--- src/rtl/riscv_wb_pkg.sv ---
// Shared definitions for the MEM/WB stage:
// result-select codes, load Funct3 codes and FSM states.
package riscv_wb_pkg;

  localparam logic [1:0] WB_SEL_ALU  = 2'b00;
  localparam logic [1:0] WB_SEL_LOAD = 2'b01;
  localparam logic [1:0] WB_SEL_PC4  = 2'b10;

  localparam logic [2:0] F3_LB  = 3'b000;
  localparam logic [2:0] F3_LH  = 3'b001;
  localparam logic [2:0] F3_LW  = 3'b010;
  localparam logic [2:0] F3_LBU = 3'b100;
  localparam logic [2:0] F3_LHU = 3'b101;

  typedef enum logic [1:0] {
    ST_RUN   = 2'd0,
    ST_WAIT  = 2'd1,
    ST_DRAIN = 2'd2
  } wb_state_e;

endpackage

--- src/rtl/load_extend.sv ---
// Load data alignment and sign/zero extension,
// plus misaligned / illegal load-type detection.
module load_extend
  import riscv_wb_pkg::*;
#(
  parameter int XLEN = 32
) (
  input  logic [2:0]      funct3_i,
  input  logic [1:0]      offset_i,
  input  logic [XLEN-1:0] word_i,
  output logic [XLEN-1:0] data_o,
  output logic            fault_o
);

  logic [7:0]  byte_s;
  logic [15:0] half_s;

  assign byte_s = word_i[{offset_i, 3'b000} +: 8];
  assign half_s = offset_i[1] ? word_i[31:16] : word_i[15:0];

  // Pick the lane and extend it according to the load type
  always_comb begin
    data_o  = '0;
    fault_o = 1'b0;
    unique case (funct3_i)
      F3_LB:  data_o = {{(XLEN-8){byte_s[7]}}, byte_s};
      F3_LBU: data_o = {{(XLEN-8){1'b0}}, byte_s};
      F3_LH: begin
        fault_o = offset_i[0];
        data_o  = {{(XLEN-16){half_s[15]}}, half_s};
      end
      F3_LHU: begin
        fault_o = offset_i[0];
        data_o  = {{(XLEN-16){1'b0}}, half_s};
      end
      F3_LW: begin
        fault_o = |offset_i;
        data_o  = word_i;
      end
      default: fault_o = 1'b1;
    endcase
  end

endmodule

--- src/rtl/writeback_stage.sv ---
// MEM/WB stage: retires one instruction per handshake and
// drives the register-file write port, waiting on loads.
module writeback_stage
  import riscv_wb_pkg::*;
#(
  parameter int XLEN    = 32,
  parameter int RADDR_W = 5
) (
  input  logic               Clk_In,
  input  logic               Reset_n_In,
  input  logic               Mem_Valid_In,
  output logic               Mem_Ready_Out,
  input  logic               Flush_In,
  input  logic               Reg_Write_flag_In,
  input  logic [RADDR_W-1:0] RD_Addr_In,
  input  logic [1:0]         WB_Sel_In,
  input  logic [2:0]         Funct3_In,
  input  logic [1:0]         Byte_Offset_In,
  input  logic [XLEN-1:0]    ALU_Result_In,
  input  logic [XLEN-1:0]    PC_Plus4_In,
  input  logic               Load_Rsp_Valid_In,
  input  logic [XLEN-1:0]    Load_Rsp_Data_In,
  output logic               Reg_Write_flag_Out,
  output logic [RADDR_W-1:0] RD_Addr_Out,
  output logic [XLEN-1:0]    RD_Data_Out,
  output logic               Retire_Out,
  output logic               Load_Fault_Out
);

  wb_state_e state_q, state_d;

  logic [RADDR_W-1:0] ld_rd_q, ld_rd_d;
  logic               ld_wr_q, ld_wr_d;
  logic [2:0]         ld_f3_q, ld_f3_d;
  logic [1:0]         ld_off_q, ld_off_d;

  logic               wr_q, wr_d;
  logic [RADDR_W-1:0] addr_q, addr_d;
  logic [XLEN-1:0]    data_q, data_d;
  logic               ret_q, ret_d;
  logic               flt_q, flt_d;

  logic            run;
  logic            accept;
  logic [2:0]      ext_f3;
  logic [1:0]      ext_off;
  logic [XLEN-1:0] ext_data;
  logic            ext_fault;

  assign run           = (state_q == ST_RUN);
  assign Mem_Ready_Out = Reset_n_In && run;
  assign accept        = Mem_Valid_In && Mem_Ready_Out;

  // Fault check uses live inputs at accept, the
  // captured load type while waiting for the response.
  assign ext_f3  = run ? Funct3_In      : ld_f3_q;
  assign ext_off = run ? Byte_Offset_In : ld_off_q;

  load_extend #(
    .XLEN(XLEN)
  ) u_ext (
    .funct3_i(ext_f3),
    .offset_i(ext_off),
    .word_i  (Load_Rsp_Data_In),
    .data_o  (ext_data),
    .fault_o (ext_fault)
  );

  // Next state, load capture and write-port values
  always_comb begin
    state_d  = state_q;
    ld_rd_d  = ld_rd_q;
    ld_wr_d  = ld_wr_q;
    ld_f3_d  = ld_f3_q;
    ld_off_d = ld_off_q;
    wr_d     = 1'b0;
    ret_d    = 1'b0;
    flt_d    = 1'b0;
    addr_d   = addr_q;
    data_d   = data_q;
    unique case (state_q)
      ST_RUN: begin
        if (accept && !Flush_In) begin
          if (WB_Sel_In == WB_SEL_LOAD) begin
            if (ext_fault) begin
              flt_d = 1'b1;
              ret_d = 1'b1;
            end else begin
              ld_rd_d  = RD_Addr_In;
              ld_wr_d  = Reg_Write_flag_In
                         && (RD_Addr_In != '0);
              ld_f3_d  = Funct3_In;
              ld_off_d = Byte_Offset_In;
              state_d  = ST_WAIT;
            end
          end else begin
            ret_d = 1'b1;
            wr_d  = Reg_Write_flag_In
                    && (RD_Addr_In != '0);
            if (wr_d) begin
              addr_d = RD_Addr_In;
              case (WB_Sel_In)
                WB_SEL_ALU: data_d = ALU_Result_In;
                WB_SEL_PC4: data_d = PC_Plus4_In;
                default:    data_d = ALU_Result_In;
              endcase
            end
          end
        end
      end
      ST_WAIT: begin
        if (Load_Rsp_Valid_In) begin
          state_d = ST_RUN;
          if (!Flush_In) begin
            ret_d = 1'b1;
            wr_d  = ld_wr_q;
            if (ld_wr_q) begin
              addr_d = ld_rd_q;
              data_d = ext_data;
            end
          end
        end else if (Flush_In) begin
          state_d = ST_DRAIN;
        end
      end
      ST_DRAIN: begin
        if (Load_Rsp_Valid_In) state_d = ST_RUN;
      end
      default: state_d = ST_RUN;
    endcase
  end

  // State and output registers, synchronous reset
  always_ff @(posedge Clk_In) begin
    if (!Reset_n_In) begin
      state_q  <= ST_RUN;
      ld_rd_q  <= '0;
      ld_wr_q  <= 1'b0;
      ld_f3_q  <= '0;
      ld_off_q <= '0;
      wr_q     <= 1'b0;
      addr_q   <= '0;
      data_q   <= '0;
      ret_q    <= 1'b0;
      flt_q    <= 1'b0;
    end else begin
      state_q  <= state_d;
      ld_rd_q  <= ld_rd_d;
      ld_wr_q  <= ld_wr_d;
      ld_f3_q  <= ld_f3_d;
      ld_off_q <= ld_off_d;
      wr_q     <= wr_d;
      addr_q   <= addr_d;
      data_q   <= data_d;
      ret_q    <= ret_d;
      flt_q    <= flt_d;
    end
  end

  assign Reg_Write_flag_Out = wr_q;
  assign RD_Addr_Out        = addr_q;
  assign RD_Data_Out        = data_q;
  assign Retire_Out         = ret_q;
  assign Load_Fault_Out     = flt_q;

endmodule

--- config.mk ---
export PLATFORM = ihp-sg13g2
export DESIGN_NAME = writeback_stage
export DESIGN_NICKNAME = d
export VERILOG_FILES = /design/src/rtl/riscv_wb_pkg.sv /design/src/rtl/load_extend.sv /design/src/rtl/writeback_stage.sv
export SDC_FILE = /design/constraint.sdc
export NUM_CORES = 1
export LEC_CHECK = 0
export CORE_UTILIZATION = 64
export DETAILED_ROUTE_END_ITERATION = 16
export DONT_BUFFER_PORTS = 1
export PLACE_DENSITY = 0.82
export SYNTH_ARGS = -nofsm -noshare
export SYNTH_HDL_FRONTEND = slang
export SYNTH_SLANG_ARGS = --single-unit
--- constraint.sdc ---
create_clock -name Clk_In -period 1.7 [get_ports Clk_In]
set_input_delay 0.085 -clock Clk_In [delete_from_list [all_inputs] [get_ports Clk_In]]
set_output_delay 0.085 -clock Clk_In [all_outputs]
set_load 0.02 [all_outputs]
Word level (Yosys, flattened, before mapping)
Index checks and enable logic that the tools add are counted.
{"block": "totals", "inputBits": 114, "output_inout_bits": 41, "register_bits": 53}
{"block": "op_classes", "muxes": 38, "reduce_logical": 16, "n_bitwise": 1, "n_eq_ne": 18, "shift": 1}
{"operator": "32-bit two-way mux", "n": 7}
{"operator": "32-bit case mux with 5 select lines", "n": 1}
{"operator": "32-bit case mux with 2 select lines", "n": 1}
{"operator": "32-bit by 6-bit variable part select with 8-bit output", "n": 1}
{"operator": "5-bit two-way mux", "n": 6}
{"operator": "16-bit two-way mux", "n": 1}
{"operator": "2-bit two-way mux", "n": 7}
{"operator": "2-bit != test, second input constant", "n": 6}
{"operator": "5-bit case mux with 2 select lines", "n": 1}
{"operator": "1-bit two-way mux", "n": 9}
{"operator": "4-bit AND reduction", "n": 2}
{"operator": "7-bit AND reduction", "n": 1}
{"operator": "3-bit == test, second input constant", "n": 2}
{"operator": "2-bit by 1-bit != test with 1-bit output, second input constant", "n": 3}
{"operator": "2-bit case mux with 3 select lines", "n": 1}
{"operator": "2-bit OR reduction", "n": 3}
{"operator": "5-bit AND reduction", "n": 1}
{"operator": "5-bit nonzero test", "n": 1}
{"operator": "2-bit by 1-bit == test with 1-bit output, second input constant", "n": 2}
{"operator": "2-bit == test, second input constant", "n": 2}
{"operator": "1-bit logical AND", "n": 4}
{"operator": "1-bit case mux with 2 select lines", "n": 2}
{"operator": "3-bit by 1-bit == test with 1-bit output, second input constant", "n": 1}
{"operator": "3-bit by 2-bit == test with 1-bit output, second input constant", "n": 1}
{"operator": "other kinds (8)", "n": 8}

Depth between registers and ports, before layout
Gate-level depths: netlist of run 1.
{"block": "depth", "depth_word": 9, "depth_mapped": 11, "mapped_depth_nobuf": 6}

By module
Synthesis of run 1 repeated with hierarchy kept, for this count alone.
{"block": "unflattened", "cells_unflattened": 521, "area_unflattened_um2": 7578.0}
{"mod": "writeback_stage", "n_inst": 1, "seq_area_each_um2": 2596.4, "area_each_um2": 6372.1, "cells_each": 399}
{"mod": "load_extend", "n_inst": 1, "seq_area_each_um2": 0.0, "area_each_um2": 1205.9, "cells_each": 122}

Least setup slack after synthesis of run 1
Ideal clock, no wire load.
{"block": "synth_timing", "path_kind": "reg-to-reg", "from": "reg state_q[1]", "to": "reg data_q[15], in the netlist RD_Data_Out[15]", "path_stages_with_launch": 10, "n_path_buf": 3, "period_less_slack_ns": 1.347, "slack_ns": 0.353, "arrival_ns": 1.221, "path_cell_list": "dfrbpq_1 buf_8 nor2_2 mux2_2 mux4_1 a21o_2 buf_8 buf_8 o21ai_1 a21oi_1"}
{"block": "synth_via", "elab_chain_len": 8}
{"item": "start, declared", "line_no": "writeback_stage.sv:30", "text": "wb_state_e state_q, state_d;"}
{"item": "start signal, assigned", "line_no": "writeback_stage.sv:147", "text": "state_q <= state_d;"}
{"item": "2-bit logical NOT", "line_no": "writeback_stage.sv:50, writeback_stage.sv:81"}
{"item": "2-bit two-way mux or 3-bit two-way mux (tied branches)", "line_no": "writeback_stage.sv:57, writeback_stage.sv:56"}
{"item": "32-bit by 6-bit variable part select with 8-bit output, or another cell as far along", "line_no": "load_extend.sv:18", "text": "assign byte_s = word_i[{offset_i, 3'b000} +: 8];"}
{"item": "32-bit case mux with 5 select lines", "line_no": "load_extend.sv:25", "text": "unique case (funct3_i)"}
{"item": "32-bit two-way mux", "line_no": "writeback_stage.sv:117", "text": "if (ld_wr_q) begin"}
{"item": "32-bit two-way mux", "line_no": "writeback_stage.sv:114", "text": "if (!Flush_In) begin"}
{"item": "32-bit two-way mux", "line_no": "writeback_stage.sv:112", "text": "if (Load_Rsp_Valid_In) begin"}
{"item": "32-bit case mux with 2 select lines", "line_no": "writeback_stage.sv:81", "text": "unique case (state_q)"}
{"item": "end signal, assigned", "line_no": "writeback_stage.sv:154", "text": "data_q <= data_d;"}
{"item": "end, declared", "line_no": "writeback_stage.sv:39", "text": "logic [XLEN-1:0] data_q, data_d;"}
Several ways; a longest one is shown, not always the timed one. The select of a mux whose other input is x is not followed.
A chain may end at the register's enable or synchronous reset.

Worst setup path after layout of run 1
{"block": "layout_timing", "from": "reg state_q[0]", "to": "reg ret_q, in the netlist Retire_Out"}
{"block": "layout_via", "elab_chain_len": 9}
{"item": "2-bit logical NOT", "line_no": "writeback_stage.sv:50, writeback_stage.sv:81"}
{"item": "3-bit two-way mux", "line_no": "writeback_stage.sv:56", "text": "assign ext_f3 = run ? Funct3_In : ld_f3_q;"}
{"item": "3-bit == test, or another cell as far along", "line_no": "load_extend.sv:25"}
{"item": "2-bit OR reduction (no line)"}
{"item": "1-bit case mux with 3 select lines", "line_no": "load_extend.sv:25"}
{"item": "1-bit two-way mux", "line_no": "writeback_stage.sv:85", "text": "if (ext_fault) begin"}
{"item": "1-bit two-way mux", "line_no": "writeback_stage.sv:84", "text": "if (WB_Sel_In == WB_SEL_LOAD) begin"}
{"item": "1-bit two-way mux", "line_no": "writeback_stage.sv:83", "text": "if (accept && !Flush_In) begin"}
{"item": "1-bit case mux with 2 select lines (*)", "line_no": "writeback_stage.sv:81"}
{"item": "end signal, assigned", "line_no": "writeback_stage.sv:155", "text": "ret_q <= ret_d;"}
{"item": "end, declared", "line_no": "writeback_stage.sv:40", "text": "logic ret_q, ret_d;"}
Every way passes the cells marked *; elsewhere a longest branch is shown, timed or not.

==> results of run 1 <==
-- cell families after synthesis --
logic type / share of synthesized area
buffers and inverters: 0.08889
DFF: 0.3843
and+or+nand+nor: 0.1845
AOI/OAI and AO/OA: 0.2062
other: 0.001074
muxes: 0.1351
-- layout make-up --
class	count	area share
tie cells	53	0.05181
clock buffers	9	0.01760
clock inverters	3	0.002199
inverters	15	0.01100
multi-input cells	332	0.4787
flip-flops and latches	53	0.3502
repair buffers	64	0.08847
-- timing repair --
item / CTS / global route
setup endpoints to repair: 0 / 11
endpoints found under the hold margin: 13 / 0
setup buffers: 0 / 2
hold buffers: 15 / 0
gates resized for setup: 0 / 3
-- cell usage after synthesis --
master     n  area (um^2)
nand2_1   54        391.9
buf_8     10        235.9
inv_1     15        81.65
dfrbpq_1  53         2596
mux2_2     2        39.92
a21oi_1   33        299.4
mux2_1    46        834.6
and2_1     4        36.29
nand3b_1   1        12.70
nor2_1    28        203.2
and4_1     1        14.52
a221oi_1  16        232.2
or3_1      1        12.70
nor2_2     3        32.66
nor4_2     3        65.32
nor4_1     4        43.55
nand3_1    9        81.65
mux4_1     1        38.10
a22oi_1    9        97.64
o21ai_1   75        680.4
a21o_2     2        29.03
buf_2      8        72.58
tiehi      1        7.258
nor2b_1    6        54.43
or2_1      1        9.072
nor3_1     4        36.29
a21oi_2    2        29.03
nand2b_1  18        163.3
buf_1     19        137.9
buf_4      5        72.58
and3_1     7        88.91
a21o_1     2        25.40
-- metrics by stage --
stage                     hold slack (ps)  power [mW]    util  std cells  setup WS (ps)
final                               24.07       2.455  0.7389        529          100.5
after floorplan                     143.1       1.935       -        495          353.4
after detailed placement            151.4       1.970  0.6963        500          102.9
after global placement              150.9       1.964  0.6963        500          159.0
after global routing                6.782       2.532  0.7389        529          13.79
after CTS                           7.570       2.457  0.7353        527          103.5
-- worst paths after layout --
path | start | end | slack [ps] | cells past startpoint
setup / recovery | state_q[0] | Retire_Out | 100 | 8
hold / removal | Reset_n_In | ld_f3_q[0] | 20 | 2
setup reg to reg | state_q[0] | Retire_Out | 100 | 8
hold reg to reg | ld_rd_q[1] | ld_rd_q[1] | 310 | 2
-- layer usage --
layer,GRT usage,part of all wire,up-vias
Metal2,0.3067,0.52,1546
Metal4,0.004388,0.054,2
Metal3,0.1662,0.42,158
Metal5,0,0.00073,-
Metal1,-,-,1716
-- report_power, final --
part	switching, mW	total [mW]	internal, mW
Sequential	0.0187	1.72	1.70
Clock	0.280	0.481	0.201
Combinational	0.134	0.252	0.117
-- state kept, by name (all words and copies together) (netlist names) --
| name | cells |
|---|---|
| RD_Addr_Out | 5 |
| Load_Fault_Out | 1 |
| ld_f3_q | 3 |
| Retire_Out | 1 |
| ld_rd_q | 5 |
| state_q | 2 |
| RD_Data_Out | 32 |
| ld_off_q | 2 |
| Reg_Write_flag_Out | 1 |
| ld_wr_q | 1 |
-- critical path: stages, from the launching register on --
cell and delay, ps:
dfrbpq_2 230, or2_2 180, buf_1 140, and2_1 100, nor4_2 160, nor2_1 80, a21o_1 120, a21oi_1 80
dlygate4sd3_1 380
==> results.md, run 1 <==
* Status: complete, no violations
* Max-Cap Viols at 0
* Starting Density at 0.6724
* Final nets at around 640
* # clock sinks at 53
* Post-placement cell area at roughly 7000 um^2
* Peak VDD IR at 4665 uV
* Vias in the first global route at ~3,400
* Clk buf depth at 2
* Global-route wire length before repair at between 20 and 25 mm
* Final WL at ~16 mm
* Synthesized area per cell at roughly 15 um^2
* Highest-count cells in the layout ignoring fill and taps: o21ai_1 (75), nand2_1 (54), tiehi (53), dfrbpq_1 (51), mux2_1 (46)
* Via count at approximately 3,400
* Share of cells above drive strength 1 at 0.05860
* Fin crit share at 0.9409
* Io pins at around 160
* DRT iter0 DRCs at around 550
* Overall die width at about 140 um
* Total grt overflow at 0
* Clk Latency, worst-skew pair at ~240 ps
* RSZ-0062 raised after global routing: no
* Req. time, crit path at around 1800 ps
* Metal4 WL at between 800 and 900 um
* CTS tree: built
* CP startpoint kind: flop
* Slew @ Worst Pin at about 320 ps
* CP endpoint kind: flop
* Crit Path Class: reg -> reg
* Number of buffers created by CTS at 9
* Post-Synthesis Cells at approximately 440
* Clock skew at between 5 and 6 ps
* Total Die Area at approximately 19,000 um^2
* Clock root buffer: buf_4
* Tap Count at 0
* Gpl congestion at 0.5995
* Site Rows at 26
* Crit path time final at ~1600 ps
* Routed WL per cell at between 30 and 40 um
* FF+latch count, synth at 53
* Synth unique cells at 32
* Max-fanout violation count at 0
* Setup total negative slack at 0 ps
* Fillers at approximately 470
* Core area at around 10,000 um^2
* DR WL Metal3 at 6.951 mm
* FF/Latch Area at 2600 um^2
* Leak Pwr at between 150 and 200 nW
* Pwr dens at approximately 330 nW/um^2
* Max frequency at around 630 MHz
* WL Metal2 at 8.562 mm
* Slew Limit Fails at 0
* DPL Wire Length at approximately 13 mm
* IO buf count at 0
* Antenna violations before repair at 0
* Worst-path clk slew at around 50 ps
* Die Y-Extent at 137.8 um
* Worst Hold Class: in -> reg
* Pin count of the biggest net entering global routing at 9
* Synth Cell Area at 6757 um^2
* Final setup viols at 0
* Most common cell after layout, fill and taps aside: o21ai_1
* Hold Fails Final Rpt at 0
* Detail Route Antenna Nets at 0
* H-tree Lvls at 3
* Fin area at roughly 7400 um^2
* Rel. slew slack at 0.8716
* Via density at ~6.5
* Max Fanout on Critical Path at 8
* Multi-input gate area at around 3600 um^2
* Sequential share of the synthesized area at 0.3843
* Yosys Warn Count at 1
* Worst path arrival time at approximately 1700 ps
* DRC violations left at 0
* Area growth syn-to-layout at 9.882%
* GRT Total Usage at 0.1147
* Diodes inserted at 0
* DR pass1 iterations at 5
No activity file was read; power rests on OpenSTA's default activity.
==> run 2, diff against run 1 <==
- CORE_UTILIZATION: 64 -> 50
- PLACE_DENSITY: 0.82 -> 0.69
- clock period: 1.7 -> 1.4 ns (I/O delays scaled with it)
==> run 2 against run 1 <==
The run now ends with negative setup slack unresolved; first-iteration DRC count is 59% lower; via count rose by 2.1%; sequential share of layout area decreased by 2.7 points; cell area up 8.2%; core utilization fell by 13 points; critical path type unchanged; largest cell class unchanged; largest power group unchanged.
==> results.md, run 2 (same netlist as run 1, synthesis figures left out) <==
* Status: finished with violations
* Failing checks: negative setup slack
* Diodes inserted at 0 (unchanged)
* Pint at 2.488 mW (+23%)
* Clk Latency, worst-skew pair at 250 ps (about the same)
* # clock sinks at 53 (unchanged)
* Core area at 13,120 um^2 (+31%)
* H-tree Lvls at 3 (unchanged)
* Number of buffers created by CTS at 9 (unchanged)
* Final WL at 16.93 mm (+3.1%)
* Peak VDD IR at 4541 uV (-2.7%)
* Max-fanout violation count at 0 (unchanged)
* Area growth syn-to-layout at 18.90%
* Antenna violations before repair at 0 (unchanged)
* Total Die Area at 22,880 um^2 (+21%)
* Non-Filler Instances at 570 (+7.8%)
* Crit-path slowest cell: dfrbpq_2
* Max Fanout on Critical Path at 7 (-1)
* Via density at 6.128 (-5.3%)
* Tap Count at 0 (unchanged)
* Pin count of the biggest net entering global routing at 9 (unchanged)
* DPL Wire Length at 13.53 mm (+1.1%)
* Slew @ Worst Pin at 223.3 ps (-98.59 ps)
* Clk pwr share at 0.192 (-0.004)
* Total grt overflow at 0 (unchanged)
* DR WL Metal3 at 7.293 mm (+4.9%)
* CP cell instances: or2_2 > buf_8 > a21o_2 > nor4_2 > nor4_2 > buf_4 > buf_1 > nand2b_1 > a21oi_1
* DRC violations left at 0 (unchanged)
* Clock root buffer: buf_4
* FF/Latch Area at 2600 um^2 (unchanged)
* GRT Total Usage at 0.09525 (-0.01944)
* Crit Path Class: reg -> reg
* Req. time, crit path at 1520 ps (-300 ps)
* Starting Density at 0.5151 (-0.1574)
* Sw Share at 0.1753 (-0.001062)
* Final setup viols at 3 (+3)
* Worst-path clk slew at 60 ps (about the same)
* WL Metal2 at 8.958 mm (+4.6%)
* Clk buf depth at 2 (unchanged)
* CP endpoint kind: flop
* Leak Pwr at 357.1 nW (+79%)
* Buf/Inv on CP at 3 (+1)
* Min Hold Slack at 10.20 ps (-13.87 ps)
* Top cell by count, worst path: nor4_2
* Worst Hold Class: in -> reg
* Hold depth at 4 (+2)
* Fillers at 714 (+53%)
* Global-route wire length before repair at 24.36 mm (+0.77%)
* Overall die width at 151.3 um (+9.8%)
* Multi-input gate area at 3625 um^2 (+2.0%)
* DR pass1 iterations at 4 (-1)
* Site Rows at 30 (+15%)
* Io pins at 155 (unchanged)
* Hold Fails Final Rpt at 0 (unchanged)
* Pwr dens at 375.5 nW/um^2 (+14%)
* Max reg flops at 32 (unchanged)
* Final nets at 683 (+6.4%)
* Via count at 3,493 (+2.1%)
* Die Y-Extent at 151.3 um (+9.8%)
* Clock skew at 9.282 ps (+3.782 ps)
* Largest stage delay, worst path at 210 ps (-170 ps)
* CTS tree: built
* Worst r2r path cells at 9 (+1)
* Worst path arrival time at 1530 ps (-190 ps)
* CP delay by family, top: simple AND/OR/NAND/NOR gates
* Seq pwr share at 0.693 (-0.009)
* DP Cell Count at 511 (+2.2%)
* Rel. slew slack at 0.9109 (+0.03932)
* DRT iter0 DRCs at 222 (-59%)
* Slew Limit Fails at 0 (unchanged)
* CP startpoint kind: flop
* Detail Route Antenna Nets at 0 (unchanged)
* R2R Setup Slk at -20 ps (-120 ps)
* IO buf count at 0 (unchanged)
* Max-Cap Viols at 0 (unchanged)
* Crit path time final at 1418 ps (-181.5 ps)
* Metal4 WL at 676 um (-24%)
* Vias in the first global route at 3,450 (+2.3%)
* Most common cell after layout, fill and taps aside: o21ai_1
* Critical path depth in cells at 9 (+1)
* Share of cells above drive strength 1 at 0.1246 (+0.06596)
* RSZ-0062 raised after global routing: yes
* Highest-count cells in the layout ignoring fill and taps: o21ai_1 (75), tiehi (53), buf_1 (53), dfrbpq_1 (51), nand2_1 (49)
* Comb pwr share at 0.114 (+0.012)
* Gpl congestion at 0.5785 (-3.5%)
* Final worst setup slack at -17.95 ps (-118.5 ps)
* Routed WL per cell at 29.70 um (-4.3%)
* Fin crit share at 1.013 (+0.07196)
* Max frequency at 705.2 MHz (+13%)
* Switch Pwr at 528.7 uW (+22%)
## run 2: power by group through the flow
stage	registers [mW]	clock network [mW]	logic (mW)
final	2.09	0.580	0.345
after floorplan	2.12	0	0.233
after global routing	2.09	0.666	0.374
after CTS	2.09	0.599	0.310
after global placement	2.12	0	0.274
after detailed placement	2.12	0	0.277
## run 2: worst min-delay path: stages
cell and delay [ps]:
nand2_1 30, a21oi_1 60, a21oi_1 40, nor2_1 30
## run 2: worst paths after layout
check | startpoint | to
worst min-delay path | RD_Addr_In[2] | RD_Addr_Out[2]
worst max-delay path | state_q[0] | ld_rd_q[1]
worst max register to register | state_q[0] | ld_rd_q[1]
worst min register to register | ld_rd_q[2] | ld_rd_q[2]
## run 2: cell type report
cell class | count | area share
multi-input combinational | 332 | 0.4512
sequential | 53 | 0.3236
timing repair buffer | 105 | 0.1488
tie | 53 | 0.04788
clock buffer | 9 | 0.01626
inverter | 15 | 0.01016
clock inverter | 3 | 0.002033
## run 2: routing by layer
metal   part of all wire  up-vias  global-route usage
Metal1                 -     1803                   -
Metal2              0.53     1593              0.2460
Metal3              0.43       97              0.1443
Metal4             0.040        0            0.003563
Metal5                 0        -                   0
## run 2: repair_timing
item	CTS	global route
hold endpoints to repair	14	4
setup buffers	6	23
hold buffers	15	4
pin swaps	3	28
endpoints found under the setup margin	30	45
resized for setup	6	29
## run 2: through the flow
| step | total power [mW] | instance area [um^2] | util | setup slack (ps) | setup TNS (ps) |
|---|---|---|---|---|---|
| floorplan | 2.349 | 7134 | - | 53.42 | 0 |
| global placement | 2.397 | 7174 | 0.5469 | -26.97 | -95.34 |
| detailed placement | 2.400 | 7174 | 0.5469 | -86.70 | -523.8 |
| CTS | 3.001 | 7646 | 0.5828 | -5.369 | -5.369 |
| global route | 3.129 | 8034 | 0.6124 | -77.68 | -1504 |
| finish | 3.017 | 8034 | 0.6124 | -17.95 | -36.42 |
